This design was run with a modified .lib file in place of the original IHP SG13G2 PDK's. Gate delays, capacitances and power were changed (see the excerpt below), so these are not the results of the original IHP SG13G2. The PDK's .lef, .gds and wire RC files are unchanged.

[config.mk]
export PLATFORM = ihp-sg13g2
export DESIGN_NAME = instr_fetch
export DESIGN_NICKNAME = d
export VERILOG_FILES = /design/src/rtl/instr_fetch.sv
export SDC_FILE = /design/constraint.sdc
export NUM_CORES = 1
export LEC_CHECK = 0
export CORE_MARGIN = 20
export CORE_UTILIZATION = 25
export CTS_CLUSTER_SIZE = 5
export DETAILED_ROUTE_END_ITERATION = 10
export DONT_BUFFER_PORTS = 1
export LIB_FILES = /design/modified/sg13g2_stdcell_typ_1p20V_25C.lib
export PLACE_DENSITY = 0.45
export SYNTH_ARGS = -nofsm -noshare
export SYNTH_HDL_FRONTEND = slang
export SYNTH_SLANG_ARGS = --single-unit
[constraint.sdc]
create_clock -name Clk -period 1.3 [get_ports Clk]
set_input_delay 0.13 -clock Clk [delete_from_list [all_inputs] [get_ports Clk]]
set_output_delay 0.13 -clock Clk [all_outputs]
set_load 0.03 [all_outputs]
[src/rtl/instr_fetch.sv]
// instr_fetch: PC holder and single-outstanding imem fetch stage.
// Optional misaligned-target trap enabled by FETCH_MISALIGN_TRAP_EN.
module instr_fetch #(
  parameter logic [31:0] RESET_VECTOR = 32'h0000_0000,
  parameter logic [31:0] NOP_INSTR    = 32'h0000_0013
) (
  input  logic        Clk,
  input  logic        Reset_N,
  input  logic        Clk_Enable,
  input  logic        PC_Sel,
  input  logic [31:0] Branch_Target,
  input  logic        Retire,
  output logic [31:0] Instruction,
  output logic        Instr_Valid,
  output logic [31:0] PC_Out,
  output logic [31:0] PC4_Out,
  output logic        Halted,
  output logic        IMem_Req,
  output logic [31:0] IMem_Addr,
  input  logic        IMem_Gnt,
  input  logic [31:0] IMem_Rdata,
  input  logic        IMem_Rvalid,
  output logic        Fetch_Fault
);

  typedef enum logic [2:0] {
    S_IDLE,
    S_REQ,
    S_WAIT,
    S_HOLD,
`ifdef FETCH_MISALIGN_TRAP_EN
    S_FAULT,
`endif
    S_HALT
  } state_t;

  state_t      state, state_d;
  logic [31:0] pc_q, pc_d;
  logic [31:0] instr_q, instr_d;
  logic        valid_q, valid_d;
  logic        req_q, req_d;
  logic        halt_q, halt_d;
  logic        misalign;
  logic        take;

`ifdef FETCH_MISALIGN_TRAP_EN
  logic        fault_q, fault_d;
  assign misalign = PC_Sel & (|Branch_Target[1:0]);
`else
  assign misalign = 1'b0;
`endif

  assign take = (state == S_HOLD) & Retire & Clk_Enable;

  // state register
  always_ff @(posedge Clk or negedge Reset_N) begin
    if (!Reset_N) state <= S_IDLE;
    else          state <= state_d;
  end

  // next-state logic
  always_comb begin
    state_d = state;
    unique case (state)
      S_IDLE: state_d = S_REQ;
      S_REQ:  if (IMem_Gnt) state_d = S_WAIT;
      S_WAIT: if (IMem_Rvalid) state_d = S_HOLD;
      S_HOLD: begin
        if (Retire) begin
          if (!Clk_Enable) state_d = S_HALT;
          else if (misalign) begin
`ifdef FETCH_MISALIGN_TRAP_EN
            state_d = S_FAULT;
`else
            state_d = S_REQ;
`endif
          end
          else state_d = S_REQ;
        end
      end
      S_HALT: state_d = S_HALT;
`ifdef FETCH_MISALIGN_TRAP_EN
      S_FAULT: state_d = S_FAULT;
`endif
      default: state_d = S_IDLE;
    endcase
  end

  // next values of the registered outputs
  always_comb begin
    pc_d    = pc_q;
    instr_d = instr_q;
    if ((state == S_WAIT) && IMem_Rvalid)
      instr_d = IMem_Rdata;
    if (take) begin
      instr_d = NOP_INSTR;
      if (misalign)    pc_d = Branch_Target;
      else if (PC_Sel) pc_d = Branch_Target & ~32'h3;
      else             pc_d = pc_q + 32'd4;
    end
    valid_d = (state_d == S_HOLD) | (state_d == S_HALT);
    req_d   = (state_d == S_REQ);
    halt_d  = (state_d == S_HALT);
`ifdef FETCH_MISALIGN_TRAP_EN
    fault_d = (state_d == S_FAULT);
`endif
  end

  // output registers
  always_ff @(posedge Clk or negedge Reset_N) begin
    if (!Reset_N) begin
      pc_q    <= RESET_VECTOR;
      instr_q <= NOP_INSTR;
      valid_q <= 1'b0;
      req_q   <= 1'b0;
      halt_q  <= 1'b0;
    end else begin
      pc_q    <= pc_d;
      instr_q <= instr_d;
      valid_q <= valid_d;
      req_q   <= req_d;
      halt_q  <= halt_d;
    end
  end

`ifdef FETCH_MISALIGN_TRAP_EN
  // trap flag register
  always_ff @(posedge Clk or negedge Reset_N) begin
    if (!Reset_N) fault_q <= 1'b0;
    else          fault_q <= fault_d;
  end
  assign Fetch_Fault = fault_q;
`else
  assign Fetch_Fault = 1'b0;
`endif

  assign Instruction = instr_q;
  assign Instr_Valid = valid_q;
  assign PC_Out      = pc_q;
  assign PC4_Out     = pc_q + 32'd4;
  assign Halted      = halt_q;
  assign IMem_Req    = req_q;
  assign IMem_Addr   = {pc_q[31:2], 2'b00};

endmodule
[ihp-sg13g2_excerpts/config.mk]
# From ihp-sg13g2/config.mk (excerpt)
# The design's config.mk overrides what is set with ?=.
export DONT_USE_CELLS += \
sg13g2_lgcp_1 \
sg13g2_sighold \
sg13g2_slgcp_1 \
sg13g2_dfrbp_2
export MIN_ROUTING_LAYER    ?= Metal2
export MAX_ROUTING_LAYER    ?= Metal5
[ihp-sg13g2_excerpts/tech.lef]
# From ihp-sg13g2/lef/sg13g2_tech.lef (excerpt)
LAYER Metal1
  TYPE ROUTING ;
  DIRECTION HORIZONTAL ;
  PITCH 0.42 ;
  WIDTH 0.16 ;
END Metal1
LAYER Metal2
  TYPE ROUTING ;
  DIRECTION VERTICAL ;
  PITCH 0.48 ;
  WIDTH 0.20 ;
END Metal2
LAYER Metal3
  TYPE ROUTING ;
  DIRECTION HORIZONTAL ;
  PITCH 0.42 ;
  WIDTH 0.20 ;
END Metal3
LAYER Metal4
  TYPE ROUTING ;
  DIRECTION VERTICAL ;
  PITCH 0.48 ;
  WIDTH 0.20 ;
END Metal4
LAYER Metal5
  TYPE ROUTING ;
  DIRECTION HORIZONTAL ;
  PITCH 0.42 ;
  WIDTH 0.20 ;
END Metal5
# From ihp-sg13g2/lef/sg13g2_stdcell.lef (excerpt)
SITE CoreSite
  CLASS CORE ;
  SIZE 0.48 BY 3.78 ;
END CoreSite
[ihp-sg13g2_excerpts/setRC.tcl]
# From ihp-sg13g2/setRC.tcl (excerpt)
# Resistance in kohm and capacitance in pF, per um of wire. Final timing uses extracted values instead.
set_layer_rc -layer Metal2 -resistance 2.53519E-03 -capacitance 1.69121E-04
set_layer_rc -layer Metal3 -resistance 1.54329E-03 -capacitance 1.82832E-04
set_layer_rc -layer Metal4 -resistance 6.31424E-04 -capacitance 1.66454E-04
set_layer_rc -layer Metal5 -resistance 6.84051E-04 -capacitance 8.57431E-05
set_wire_rc -signal -resistance 2.07259E-03 -capacitance 1.73072E-04
set_wire_rc -clock -resistance 2.48603E-03 -capacitance 1.44812E-04
[ihp-sg13g2_excerpts/modified/cells.lib]
/* Modified .lib (not the original IHP SG13G2 values) */
/* An excerpt, not the whole library; the values are the modified ones that the flow read. Cells:
   for some kinds of gate, the type with the most instances after synthesis of the first run. It
   also covers part of the worst setup path after layout of the first run. Some of that path's arcs
   have their delay table, with only the index points near the path's slews and loads. Further
   tables are examples, with their first few index points only. Everything else is left out. */
/* /design/modified/sg13g2_stdcell_typ_1p20V_25C.lib (modified) */
library (sg13g2_stdcell_typ_1p20V_25C) {
  delay_model : table_lookup;
  capacitive_load_unit (1,pf);
  leakage_power_unit : "1pW";
  time_unit : "1ns";
  voltage_unit : "1V";
  input_threshold_pct_fall : 50;
  input_threshold_pct_rise : 50;
  nom_voltage : 1.2;
  output_threshold_pct_fall : 50;
  output_threshold_pct_rise : 50;
  slew_lower_threshold_pct_fall : 20;
  slew_lower_threshold_pct_rise : 20;
  slew_upper_threshold_pct_fall : 80;
  slew_upper_threshold_pct_rise : 80;
  power_lut_template (POWER_7x7ds1) {
    variable_1 : input_transition_time;
    variable_2 : total_output_net_capacitance;
  }
  lu_table_template (TIMING_DELAY_7x7ds1) {
    variable_1 : input_net_transition;
    variable_2 : total_output_net_capacitance;
  }
  power_lut_template (passive_POWER_7x1ds1) {
    variable_1 : input_transition_time;
  }
  cell (sg13g2_a21oi_1) {
    area : 9.072;
    cell_leakage_power : 70.9757;
    pin (Y) {
      direction : "output";
      function : "!((A1*A2)+B1)";
      max_capacitance : 0.3;
      timing () {
        related_pin : "A1";
        timing_sense : negative_unate;
        timing_type : combinational;
        cell_rise (TIMING_DELAY_7x7ds1) {
          index_1 ("0.0186, 0.0966");
          index_2 ("0.001, 0.0234");
          values ( \
            "0.0361209, 0.137601", \
            "0.0559388, 0.162595" \
          );
        }
      }
    }
    pin (A1) {
      direction : "input";
      capacitance : 0.00304406;
      rise_capacitance : 0.00301578;
      fall_capacitance : 0.00307234;
    }
    pin (A2) {
      direction : "input";
      capacitance : 0.00307998;
      rise_capacitance : 0.00312678;
      fall_capacitance : 0.00303319;
    }
    pin (B1) {
      direction : "input";
      capacitance : 0.00290707;
      rise_capacitance : 0.00297829;
      fall_capacitance : 0.00283587;
    }
  }
  cell (sg13g2_and2_1) {
    area : 9.072;
    cell_leakage_power : 79.8138;
    pin (X) {
      direction : "output";
      function : "(A*B)";
      max_capacitance : 0.3;
    }
    pin (A) {
      direction : "input";
      capacitance : 0.00371214;
      rise_capacitance : 0.00371478;
      fall_capacitance : 0.00370948;
    }
    pin (B) {
      direction : "input";
      capacitance : 0.00370274;
      rise_capacitance : 0.00378067;
      fall_capacitance : 0.0036248;
    }
  }
  cell (sg13g2_and4_1) {
    area : 14.5152;
    pin (X) {
      direction : "output";
      function : "(A*B*C*D)";
      max_capacitance : 0.3;
      timing () {
        related_pin : "B";
        timing_sense : positive_unate;
        timing_type : combinational;
        cell_rise (TIMING_DELAY_7x7ds1) {
          index_1 ("0.0186, 0.0966, 0.174");
          index_2 ("0.0234, 0.039, 0.0648");
          values ( \
            "0.181285, 0.219956, 0.282429", \
            "0.206869, 0.245945, 0.308379", \
            "0.228347, 0.267583, 0.330152" \
          );
        }
      }
    }
    pin (A) {
      direction : "input";
      capacitance : 0.00345986;
      rise_capacitance : 0.00344034;
      fall_capacitance : 0.00347938;
    }
    pin (B) {
      direction : "input";
      capacitance : 0.00364385;
      rise_capacitance : 0.00369418;
      fall_capacitance : 0.00359351;
    }
    pin (C) {
      direction : "input";
      capacitance : 0.00363714;
      rise_capacitance : 0.00370106;
      fall_capacitance : 0.00357322;
    }
    pin (D) {
      direction : "input";
      capacitance : 0.00364876;
      rise_capacitance : 0.00372646;
      fall_capacitance : 0.00357104;
    }
  }
  cell (sg13g2_and4_2) {
    area : 16.3296;
    pin (X) {
      direction : "output";
      function : "(A*B*C*D)";
      max_capacitance : 0.6;
      timing () {
        related_pin : "D";
        timing_sense : positive_unate;
        timing_type : combinational;
        cell_rise (TIMING_DELAY_7x7ds1) {
          index_1 ("0.0186, 0.0966");
          index_2 ("0.001, 0.0468");
          values ( \
            "0.144471, 0.229569", \
            "0.169076, 0.254495" \
          );
        }
      }
    }
    pin (A) {
      direction : "input";
      capacitance : 0.00346556;
      rise_capacitance : 0.00345283;
      fall_capacitance : 0.0034783;
    }
    pin (B) {
      direction : "input";
      capacitance : 0.00363917;
      rise_capacitance : 0.00369631;
      fall_capacitance : 0.00358204;
    }
    pin (C) {
      direction : "input";
      capacitance : 0.00363597;
      rise_capacitance : 0.00370663;
      fall_capacitance : 0.00356531;
    }
    pin (D) {
      direction : "input";
      capacitance : 0.00364577;
      rise_capacitance : 0.00373017;
      fall_capacitance : 0.00356136;
    }
  }
  cell (sg13g2_buf_1) {
    area : 7.2576;
    cell_leakage_power : 40.8173;
    pin (X) {
      direction : "output";
      function : "A";
      max_capacitance : 0.3;
      timing () {
        related_pin : "A";
        timing_sense : positive_unate;
        timing_type : combinational;
        cell_rise (TIMING_DELAY_7x7ds1) {
          index_1 ("0.0186, 0.0966");
          index_2 ("0.0234, 0.039");
          values ( \
            "0.0714953, 0.0985124", \
            "0.0925214, 0.119582" \
          );
        }
      }
      internal_power () {
        related_pin : "A";
        rise_power (POWER_7x7ds1) {
          index_1 ("0.0186, 0.0966");
          index_2 ("0.001, 0.0234, 0.039");
          values ( \
            "0.00560013, 0.00600193, 0.00599161", \
            "0.00533419, 0.00566353, 0.00573879" \
          );
        }
      }
    }
    pin (A) {
      direction : "input";
      capacitance : 0.0026708;
      rise_capacitance : 0.00270542;
      fall_capacitance : 0.00263618;
    }
  }
  cell (sg13g2_buf_4) {
    area : 14.5152;
    pin (X) {
      direction : "output";
      function : "A";
      max_capacitance : 1.2;
      timing () {
        related_pin : "A";
        timing_sense : positive_unate;
        timing_type : combinational;
        cell_rise (TIMING_DELAY_7x7ds1) {
          index_1 ("0.0186, 0.0966, 0.174");
          index_2 ("0.001, 0.0936");
          values ( \
            "0.0439349, 0.0908126", \
            "0.0697884, 0.117399", \
            "0.0880828, 0.137227" \
          );
        }
      }
    }
    pin (A) {
      direction : "input";
      capacitance : 0.00436854;
      rise_capacitance : 0.00455386;
      fall_capacitance : 0.00418323;
    }
  }
  cell (sg13g2_dfrbpq_1) {
    area : 48.9888;
    cell_leakage_power : 229.732;
    pin (Q) {
      direction : "output";
      function : "IQ";
      max_capacitance : 0.3;
      timing () {
        related_pin : "CLK";
        timing_sense : non_unate;
        timing_type : rising_edge;
        cell_rise (TIMING_DELAY_7x7ds1) {
          index_1 ("0.0186, 0.0966");
          index_2 ("0.001, 0.0234");
          values ( \
            "0.15006, 0.212694", \
            "0.186128, 0.249314" \
          );
        }
      }
    }
    pin (CLK) {
      direction : "input";
      capacitance : 0.00279738;
      rise_capacitance : 0.00299904;
      fall_capacitance : 0.0025621;
      internal_power () {
        rise_power (passive_POWER_7x1ds1) {
          index_1 ("0.0186, 0.0966");
          values ( \
            "0.00994212, 0.00959445" \
          );
        }
      }
    }
    pin (D) {
      direction : "input";
      capacitance : 0.00143382;
      rise_capacitance : 0.00142363;
      fall_capacitance : 0.00144402;
    }
    pin (RESET_B) {
      direction : "input";
      capacitance : 0.00513753;
      rise_capacitance : 0.00514756;
      fall_capacitance : 0.00512916;
    }
    ff (IQ,IQN) {
      clear : "RESET_B'";
      clocked_on : "CLK";
      next_state : "D";
    }
  }
  cell (sg13g2_inv_1) {
    area : 5.4432;
    cell_leakage_power : 28.9815;
    pin (Y) {
      direction : "output";
      function : "!(A)";
      max_capacitance : 0.3;
      timing () {
        related_pin : "A";
        timing_sense : negative_unate;
        timing_type : combinational;
        cell_rise (TIMING_DELAY_7x7ds1) {
          index_1 ("0.0186, 0.0966, 0.174");
          index_2 ("0.001, 0.0234");
          values ( \
            "0.0215929, 0.0891417", \
            "0.0418251, 0.133748", \
            "0.0519323, 0.169082" \
          );
        }
      }
    }
    pin (A) {
      direction : "input";
      capacitance : 0.00364166;
      rise_capacitance : 0.00370738;
      fall_capacitance : 0.00357595;
    }
  }
  cell (sg13g2_mux2_1) {
    area : 18.144;
    cell_leakage_power : 137.95;
    pin (X) {
      direction : "output";
      function : "(!S*A0)+(S*A1)";
      max_capacitance : 0.3;
      timing () {
        related_pin : "A0";
        timing_sense : positive_unate;
        timing_type : combinational;
        cell_rise (TIMING_DELAY_7x7ds1) {
          index_1 ("0.0186, 0.0966");
          index_2 ("0.001, 0.0234, 0.039");
          values ( \
            "0.0637652, 0.120764, 0.156591", \
            "0.0924288, 0.149696, 0.185601" \
          );
        }
      }
    }
    pin (A0) {
      direction : "input";
      capacitance : 0.00380935;
      rise_capacitance : 0.00386752;
      fall_capacitance : 0.00375117;
    }
    pin (A1) {
      direction : "input";
      capacitance : 0.00395192;
      rise_capacitance : 0.00400985;
      fall_capacitance : 0.00389398;
    }
    pin (S) {
      direction : "input";
      capacitance : 0.00691892;
      rise_capacitance : 0.00698233;
      fall_capacitance : 0.00685552;
    }
  }
  cell (sg13g2_nand2_1) {
    area : 7.2576;
    cell_leakage_power : 37.373;
    pin (Y) {
      direction : "output";
      function : "!(A*B)";
      max_capacitance : 0.3;
      timing () {
        related_pin : "B";
        timing_sense : negative_unate;
        timing_type : combinational;
        cell_fall (TIMING_DELAY_7x7ds1) {
          index_1 ("0.0186, 0.0966, 0.174");
          index_2 ("0.001, 0.0234");
          values ( \
            "0.0199847, 0.0730598", \
            "0.0340258, 0.0940842", \
            "0.0421636, 0.111925" \
          );
        }
      }
      internal_power () {
        related_pin : "B";
        rise_power (POWER_7x7ds1) {
          index_1 ("0.0186, 0.0966, 0.174");
          index_2 ("0.001, 0.0234");
          values ( \
            "0.00316495, 0.00340433", \
            "0.00291743, 0.00318346", \
            "0.00310619, 0.0030834" \
          );
        }
      }
    }
    pin (A) {
      direction : "input";
      capacitance : 0.00308795;
      rise_capacitance : 0.00313257;
      fall_capacitance : 0.00304332;
    }
    pin (B) {
      direction : "input";
      capacitance : 0.00318659;
      rise_capacitance : 0.00331275;
      fall_capacitance : 0.00306041;
    }
  }
  cell (sg13g2_nor2_1) {
    area : 7.2576;
    cell_leakage_power : 40.6325;
    pin (Y) {
      direction : "output";
      function : "!(A+B)";
      max_capacitance : 0.3;
      timing () {
        related_pin : "A";
        timing_sense : negative_unate;
        timing_type : combinational;
        cell_rise (TIMING_DELAY_7x7ds1) {
          index_1 ("0.0186, 0.0966, 0.174");
          index_2 ("0.001, 0.0234");
          values ( \
            "0.04027, 0.166", \
            "0.0629862, 0.195878", \
            "0.0753293, 0.221948" \
          );
        }
      }
    }
    pin (A) {
      direction : "input";
      capacitance : 0.00361841;
      rise_capacitance : 0.00358449;
      fall_capacitance : 0.00365232;
    }
    pin (B) {
      direction : "input";
      capacitance : 0.00347368;
      rise_capacitance : 0.0035614;
      fall_capacitance : 0.00338595;
    }
  }
  cell (sg13g2_o21ai_1) {
    area : 9.072;
    cell_leakage_power : 44.324;
    pin (Y) {
      direction : "output";
      function : "!((A1+A2)*B1)";
      max_capacitance : 0.3;
      timing () {
        related_pin : "A1";
        timing_sense : negative_unate;
        timing_type : combinational;
        cell_rise (TIMING_DELAY_7x7ds1) {
          index_1 ("0.0186, 0.0966, 0.174");
          index_2 ("0.001, 0.0234");
          values ( \
            "0.0634994, 0.212446", \
            "0.0905809, 0.24323", \
            "0.10819, 0.269577" \
          );
        }
      }
    }
    pin (A1) {
      direction : "input";
      capacitance : 0.00323669;
      rise_capacitance : 0.00332561;
      fall_capacitance : 0.00314776;
    }
    pin (A2) {
      direction : "input";
      capacitance : 0.00320698;
      rise_capacitance : 0.00338644;
      fall_capacitance : 0.00302751;
    }
    pin (B1) {
      direction : "input";
      capacitance : 0.00308124;
      rise_capacitance : 0.00316764;
      fall_capacitance : 0.00299485;
    }
  }
  cell (sg13g2_or4_1) {
    area : 14.5152;
    cell_leakage_power : 74.4654;
    pin (X) {
      direction : "output";
      function : "(A+B+C+D)";
      max_capacitance : 0.3;
      timing () {
        related_pin : "A";
        timing_sense : positive_unate;
        timing_type : combinational;
        cell_rise (TIMING_DELAY_7x7ds1) {
          index_1 ("0.0186, 0.0966, 0.174");
          index_2 ("0.001, 0.0234, 0.039");
          values ( \
            "0.047285, 0.0960337, 0.126963", \
            "0.077441, 0.126083, 0.157023", \
            "0.0982793, 0.147785, 0.178613" \
          );
        }
      }
    }
    pin (A) {
      direction : "input";
      capacitance : 0.00245846;
      rise_capacitance : 0.00247097;
      fall_capacitance : 0.00244595;
    }
    pin (B) {
      direction : "input";
      capacitance : 0.00237229;
      rise_capacitance : 0.00240564;
      fall_capacitance : 0.00233896;
    }
    pin (C) {
      direction : "input";
      capacitance : 0.00234117;
      rise_capacitance : 0.0023896;
      fall_capacitance : 0.00229275;
    }
    pin (D) {
      direction : "input";
      capacitance : 0.00226318;
      rise_capacitance : 0.00236224;
      fall_capacitance : 0.00216411;
    }
  }
  cell (sg13g2_tielo) {
    area : 7.2576;
    cell_leakage_power : 32.3949;
    pin (L_LO) {
      direction : "output";
      function : "0";
    }
  }
  cell (sg13g2_xnor2_1) {
    area : 14.5152;
    cell_leakage_power : 91.5405;
    pin (Y) {
      direction : "output";
      function : "!(A^B)";
      max_capacitance : 0.3;
      timing () {
        related_pin : "B";
        timing_sense : non_unate;
        timing_type : combinational;
        cell_rise (TIMING_DELAY_7x7ds1) {
          index_1 ("0.0186, 0.0966");
          index_2 ("0.001, 0.0234, 0.039");
          values ( \
            "0.028284, 0.108126, 0.16214", \
            "0.0452635, 0.129734, 0.183922" \
          );
        }
      }
    }
    pin (A) {
      direction : "input";
      capacitance : 0.00736454;
      rise_capacitance : 0.00740802;
      fall_capacitance : 0.00732107;
    }
    pin (B) {
      direction : "input";
      capacitance : 0.00666569;
      rise_capacitance : 0.00669359;
      fall_capacitance : 0.00663778;
    }
  }
}
# results with the modified .lib
Cells and area after synthesis of the first run, for the excerpt's cell types
- cells by type (cell ; count ; area of all instances (sq um)):
    nand2_1 ; 87 ; 631.4
    dfrbpq_1 ; 67 ; 3282.2
    buf_1 ; 66 ; 479.0
    nor2_1 ; 37 ; 268.5
    a21oi_1 ; 36 ; 326.6
    o21ai_1 ; 34 ; 308.4
    inv_1 ; 23 ; 125.2
    xnor2_1 ; 21 ; 304.8
    mux2_1 ; 8 ; 145.2
    and2_1 ; 7 ; 63.5
    or4_1 ; 6 ; 87.1
    and4_1 ; 5 ; 72.6
    buf_4 ; 2 ; 29.0
    tielo ; 1 ; 7.3
    other types (17) ; 150 ; 1643.5
    total ; 550 ; 7774.3

Cell delays on the worst setup path of the routed design of the first run
With extracted wires. A load is pins plus wire; the timer also models wire resistance, so a delay can differ from the table's value at that load.
- path type: reg2out
- clock arrival at the launching flip-flop: 0.1834 ns
- arcs (cell ; timing arc ; edges ; wire delay to the input (ns) ; slew at the input (ns) ; load capacitance (pF) ; arc delay (ns)):
    dfrbpq_1 ; CLK->Q ; rise->rise ; 0.0000 ; 0.0160 ; 0.0191 ; 0.1994
    and4_2 ; D->X ; rise->rise ; 0.0002 ; 0.0817 ; 0.0270 ; 0.2124
    buf_1 ; A->X ; rise->rise ; 0.0008 ; 0.0758 ; 0.0348 ; 0.1062
    and4_1 ; B->X ; rise->rise ; 0.0006 ; 0.0914 ; 0.0286 ; 0.2179
    nand2_1 ; B->Y ; rise->fall ; 0.0007 ; 0.1147 ; 0.0085 ; 0.0568
    xnor2_1 ; B->Y ; fall->rise ; 0.0001 ; 0.0406 ; 0.0055 ; 0.0494
    buf_4 ; A->X ; rise->rise ; 0.0000 ; 0.0565 ; 0.0335 ; 0.0728
- arrival time: 1.1014 ns
- required time: 1.1700 ns
- setup slack: 0.0686 ns

# results with the modified .lib
==> flow_metrics.env, run 1 <==
export IMPL_start_util=0.2595
export IMPL_clock_fmax_ghz=0.8121
export IMPL_path_max_fanout=7
export IMPL_violations="max-fanout violations"
export IMPL_antenna_found_initial=0
export IMPL_postRouteAntennaNets=0
export IMPL_synth_cell_types=31
export IMPL_place_detailed_hpwl_um=17770
export IMPL_area_delta_synth_final_pct=19.84
export IMPL_r2r_setup_slack_ns=0.23
export IMPL_irDropWorstVdd_mv=7.239
export IMPL_vias_per_cell=6.500
export IMPL_diodes=0
export IMPL_die_width_um=216.4
export IMPL_ctsLongestPathBuffers=2
export IMPL_core_area_um2=29960
export IMPL_firstDrtPassIters=4
export IMPL_synthTopCellsByArea="dfrbpq_1, nand2_1, buf_1"
export IMPL_fin_crit_sh=0.9472
export IMPL_taps=0
export IMPL_p_switching_mw=3.813
export IMPL_netlist_area_um2=7775
export IMPL_metal4_usage=0.001121
export IMPL_wirelength_um=22640
export IMPL_synth_area_leader_cell="dfrbpq_1"
export IMPL_port_buffers=0
export IMPL_switching_share=0.3708
export IMPL_outcome="finished with violations"
export IMPL_vias=4056
export IMPL_whs_ns=0.02519
export IMPL_die_y_um=216.4
export IMPL_grt_util_all_layers=0.06400
export IMPL_ys_dominant_reg_cell="dfrbpq_1"
export IMPL_worst_slew_pin_slew_ns=0.3477
export IMPL_synth_most_common_cell="nand2_1"
export IMPL_grt_overflow=0
export IMPL_clk_latency_ns=0.20
export IMPL_grt_pass1_wl_um=33320
export IMPL_synth_common_cells="nand2_1, dfrbpq_1, buf_1, nor2_1"
export IMPL_drv_fanout=1
export IMPL_grtUsagemetal3=0.1107
export IMPL_rows=45
export IMPL_nNetsFinal=684
export IMPL_grt_pass1_vias=4100
export IMPL_drc=0
export IMPL_finalHoldViolations=0
export IMPL_p_per_area_nw_per_um2=1104
export IMPL_relSlewSlack=0.8613
export IMPL_dieArea_um2=46810
export IMPL_dpl_worst_slack_ns=0.1803
export IMPL_finalSetupTns_ns=0
export IMPL_yosysWarnings=1
export IMPL_root_buffer="buf_8"
export IMPL_ys_seq_area_frac=0.4222
export IMPL_grt_setup_unrepaired="yes"
export IMPL_drt_iter0_drc=164
export IMPL_path_class="register to output port"
export IMPL_layout_drive_gt1_share=0.1266
export IMPL_synthCells=550
export IMPL_clock_sinks=67
export IMPL_finalMaxSlewViolations=0
export IMPL_clkTransAtPathRegs_ns=0.02
export IMPL_gp_congestion=0.5808
export IMPL_grt_max_degree=71
export IMPL_use_metal2=0.1480
export IMPL_synthDominantCellAreaShare=0.4222
export IMPL_grt_busiest_layer="Metal2"
export IMPL_setup_violations=0
export IMPL_ys_ff_latch=67
export IMPL_io_pins=203
export IMPL_cp_end_kind="output port"
export IMPL_required_ns=1.17
export IMPL_htreeDepth=4
export IMPL_p_int_mw=6.469
export IMPL_p_clk_frac=0.275
export IMPL_crit_arrival_ns=1.10
export IMPL_wire_per_inst_um=36.28
export IMPL_cts_tree="built"
export IMPL_hold_class="primary input to register"
export IMPL_power_frac_comb=0.305
export IMPL_numCtsBuffers=17
export IMPL_drv_cap=0
export IMPL_post_route_min_period_ns=1.231
export IMPL_skew_ns=0.01888
export IMPL_worst_setup_path_start_kind="register"
export IMPL_power_leakage_nw=734.0
export IMPL_fin_ws_ns=0.06858
export IMPL_seqPwrFrac=0.420
export IMPL_syn_avg_cell_area_um2=14.14
-- critical path, cell delays in order, from the launching register on --
cell,delay [ns]
dfrbpq_1,0.20
and4_2,0.21
buf_1,0.11
and4_1,0.22
nand2_1,0.06
xnor2_1,0.05
buf_4,0.07
-- cell usage in the layout (no fill, tap or decap), types with 21 or more instances in the layout --
cell type | Yosys | routed
nor2_1 | 37 | 35
a21oi_1 | 36 | 36
xnor2_1 | 21 | 21
nand2_1 | 87 | 87
nand3_1 | 26 | 26
inv_1 | 23 | 22
nand4_1 | 36 | 36
buf_1 | 66 | 66
dfrbpq_1 | 67 | 66
o21ai_1 | 34 | 34
buf_2 | 15 | 30
-- area by class of cell --
class	instances	area, um2
clock buffer	30	867.3
fill	2008	20650
inverter	23	127.0
multi-input combinational	375	3709
sequential	67	3284
tie	7	50.80
timing repair buffer	122	1279
-- repair_timing --
item / in CTS / in global routing
hold buffers: 6 / 13
resized for setup: 2 / 8
pin swaps: 2 / 3
hold endpoints to repair: 6 / 13
setup buffers: 3 / 2
endpoints found under the setup margin: 5 / 14
-- routing by layer --
| metal | vias up | routed length (um) |
|---|---|---|
| Metal5 | - | 9 |
| Metal4 | 2 | 373 |
| Metal3 | 82 | 11140 |
| Metal2 | 1947 | 11120 |
| Metal1 | 2025 | - |
-- state kept, by name, indices dropped and copies added, names as in the netlist --
signal	cells
Halted	1
IMem_Req	1
Instr_Valid	1
Instruction	32
PC_Out	30
state	2
-- power groups by stage --
stage               sequential [mW]  clock [mW]  combinational (mW)
finish                         4.32        2.83                3.14
global route                   4.38        2.98                3.45
CTS                            4.32        2.88                3.16
detailed placement             4.32           0                3.13
global placement               4.31           0                3.08
floorplan                      4.46           0                2.18
-- metrics by stage --
step / util / instance area (um2) / cells / power [mW]
global route: 0.3109 / 9317 / 624 / 10.81
CTS: 0.3020 / 9050 / 609 / 10.36
floorplan: - / 7818 / 556 / 6.640
finish: 0.3109 / 9317 / 624 / 10.28
detailed placement: 0.2684 / 8041 / 570 / 7.453
global placement: 0.2684 / 8041 / 570 / 7.381
-- logic make-up after synthesis --
family                    count (synthesis)  share of synthesized area
and+or+nand+nor                         248                     0.2861
buffers and inverters                   107                     0.1048
AOI/OAI and AO/OA                        90                     0.1131
DFF                                      67                     0.4222
xor gates and xnor gates                 29                    0.05414
muxes                                     8                    0.01867
other                                     1                  0.0009335
-- path summary, 6_finish.rpt --
kind,to,depth (start not counted),from
max in group asynchronous,Instruction[4]$_DFFE_PN1P_,0,Reset_N
setup reg to reg,Instruction[3]$_DFFE_PN0P_,6,state[1]$_DFF_PN0_
min in group asynchronous,PC_Out[31]$_DFFE_PN0P_,0,Reset_N
hold / removal,Instruction[25]$_DFFE_PN0P_,2,IMem_Rdata[25]
hold reg to reg,PC_Out[2]$_DFFE_PN0P_,1,PC_Out[2]$_DFFE_PN0P_
setup / recovery,PC4_Out[30],6,PC_Out[12]$_DFFE_PN0P_
(Power assumes the default switching activity.)
==> inputs of run 2 (changes only) <==
CELL_PAD_IN_SITES_DETAIL_PLACEMENT = 1   (was unset)
CELL_PAD_IN_SITES_GLOBAL_PLACEMENT = 1   (was unset)
PLACE_DENSITY = 0.55   (was 0.45)
# results with the modified .lib
==> flow_metrics.env, run 2 (synthesized netlist as in run 1, its figures left out) <==
export IMPL_place_detailed_hpwl_um=18240
export IMPL_p_per_area_nw_per_um2=1110
export IMPL_post_route_min_period_ns=1.221
export IMPL_vias=4151
export IMPL_taps=0
export IMPL_relSlewSlack=0.8911
export IMPL_drv_fanout=1
export IMPL_die_width_um=216.4
export IMPL_setup_violations=0
export IMPL_largest_reg_flops=32
export IMPL_grt_overflow=0
export IMPL_finalMaxSlewViolations=0
export IMPL_power_leakage_nw=705.2
export IMPL_layout_drive_gt1_share=0.1262
export IMPL_grt_pass1_wl_um=35300
export IMPL_path_cells="nand3_1 > nor4_2 > and2_1 > xnor2_1 > buf_4"
export IMPL_worst_slew_pin_slew_ns=0.2732
export IMPL_slowest_stage="nor4_2"
export IMPL_violations="max-fanout violations"
export IMPL_rr_endpoint="Instruction[26]$_DFFE_PN0P_"
export IMPL_crit_arrival_ns=1.09
export IMPL_grt_max_degree=71
export IMPL_die_y_um=216.4
export IMPL_start_util=0.2595
export IMPL_finalHoldViolations=0
export IMPL_skew_ns=0.005232
export IMPL_irDropWorstVdd_mv=6.463
export IMPL_grtUsagemetal3=0.1139
export IMPL_clk_latency_ns=0.19
export IMPL_whs_ns=0.02656
export IMPL_cp_end_kind="output port"
export IMPL_use_metal2=0.1615
export IMPL_finalSetupTns_ns=0
export IMPL_vias_per_cell=6.631
export IMPL_numCtsBuffers=17
export IMPL_gp_congestion=0.6029
export IMPL_port_buffers=0
export IMPL_final_common_cell="nand2_1"
export IMPL_drv_cap=0
export IMPL_diodes=0
export IMPL_crit_start="PC_Out[8]$_DFFE_PN0P_"
export IMPL_required_ns=1.17
export IMPL_rr_worst_depth=6
export IMPL_slowest_delay_ns=0.24
export IMPL_mostFrequentLayoutCells="nand2_1, buf_1, dfrbpq_1, nand4_1, a21oi_1"
export IMPL_postRouteAntennaNets=0
export IMPL_grt_busiest_layer="Metal2"
export IMPL_grt_util_all_layers=0.06775
export IMPL_area_delta_synth_final_pct=19.79
export IMPL_reg2reg_from="state[1]$_DFF_PN0_"
export IMPL_grt_pass1_vias=4480
export IMPL_fin_util=0.3108
export IMPL_hp_start="IMem_Rdata[28]"
export IMPL_ctsLongestPathBuffers=2
export IMPL_drc=0
export IMPL_firstDrtPassIters=4
export IMPL_nNetsFinal=686
export IMPL_rows=45
export IMPL_r2r_setup_slack_ns=0.21
export IMPL_clkTransAtPathRegs_ns=0.02
export IMPL_htreeDepth=4
export IMPL_antenna_found_initial=0
export IMPL_drt_iter0_drc=210
export IMPL_wire_per_inst_um=37.53
export IMPL_clock_fmax_ghz=0.8193
export IMPL_root_buffer="buf_8"
export IMPL_cts_tree="built"
export IMPL_io_pins=203
export IMPL_core_area_um2=29960
export IMPL_outcome="finished with violations"
export IMPL_dieArea_um2=46810
export IMPL_wirelength_um=23500
export IMPL_hold_class="primary input to register"
export IMPL_path_max_fanout=4
export IMPL_clock_sinks=67
export IMPL_worst_setup_path_start_kind="register"
export IMPL_fin_crit_sh=0.9389
export IMPL_crit_end="PC4_Out[24]"
export IMPL_path_class="register to output port"
export IMPL_metal4_usage=0.0005603
## run 2: layout make-up
type	instances	area (um2)
clock buffer	30	867.3
multi-input combinational	375	3716
timing repair buffer	124	1270
sequential	67	3282
inverter	23	127.0
tie	7	50.80
fill	2187	20650
## run 2: worst min-delay path by stage
stage | depth (start not counted) | endpoint
after floorplan | 2 | Instruction[14]$_DFFE_PN0P_
after global placement | 2 | Instruction[6]$_DFFE_PN0P_
after detailed placement | 2 | Instruction[7]$_DFFE_PN0P_
after CTS | 2 | Instruction[28]$_DFFE_PN0P_
after global routing | 2 | Instruction[23]$_DFFE_PN0P_
final | 2 | Instruction[28]$_DFFE_PN0P_
## run 2: per-layer routing
metal | wire, um | up-vias
Metal1 | - | 2027
Metal2 | 12050 | 2066
Metal3 | 11250 | 53
Metal4 | 181 | 5
Metal5 | 22 | -
## run 2: through the flow
stage / power, mW / cells / worst slack, ns / instance area, um2
2_1_floorplan: 6.640 / 556 / 0.1678 / 7818
3_3_place_gp: 7.387 / 570 / 0.1960 / 8040
3_5_place_dp: 7.462 / 570 / 0.1727 / 8040
4_1_cts: 10.40 / 619 / 0.01938 / 9201
5_1_grt: 10.85 / 626 / -0.0002743 / 9313
6_report: 10.34 / 626 / 0.07939 / 9313
## run 2: repair_timing
action	CTS	global route
resized for setup	1	9
setup buffers	3	7
setup endpoints to repair	3	11
hold buffers	16	0
pin swaps	1	3
hold endpoints to repair	16	0
## run 2: report_power, final
part | internal (mW) | switching (mW)
clock network | 1.98 | 0.886
logic | 1.04 | 2.13
registers | 3.46 | 0.849
## run 2: critical path, delay by kind of cell (launching register included)
kind	cells	cell delay, ns
xor gates and xnor gates	1	0.06
and+or+nand+nor	3	0.58
buffers and inverters	1	0.07
DFF	1	0.20
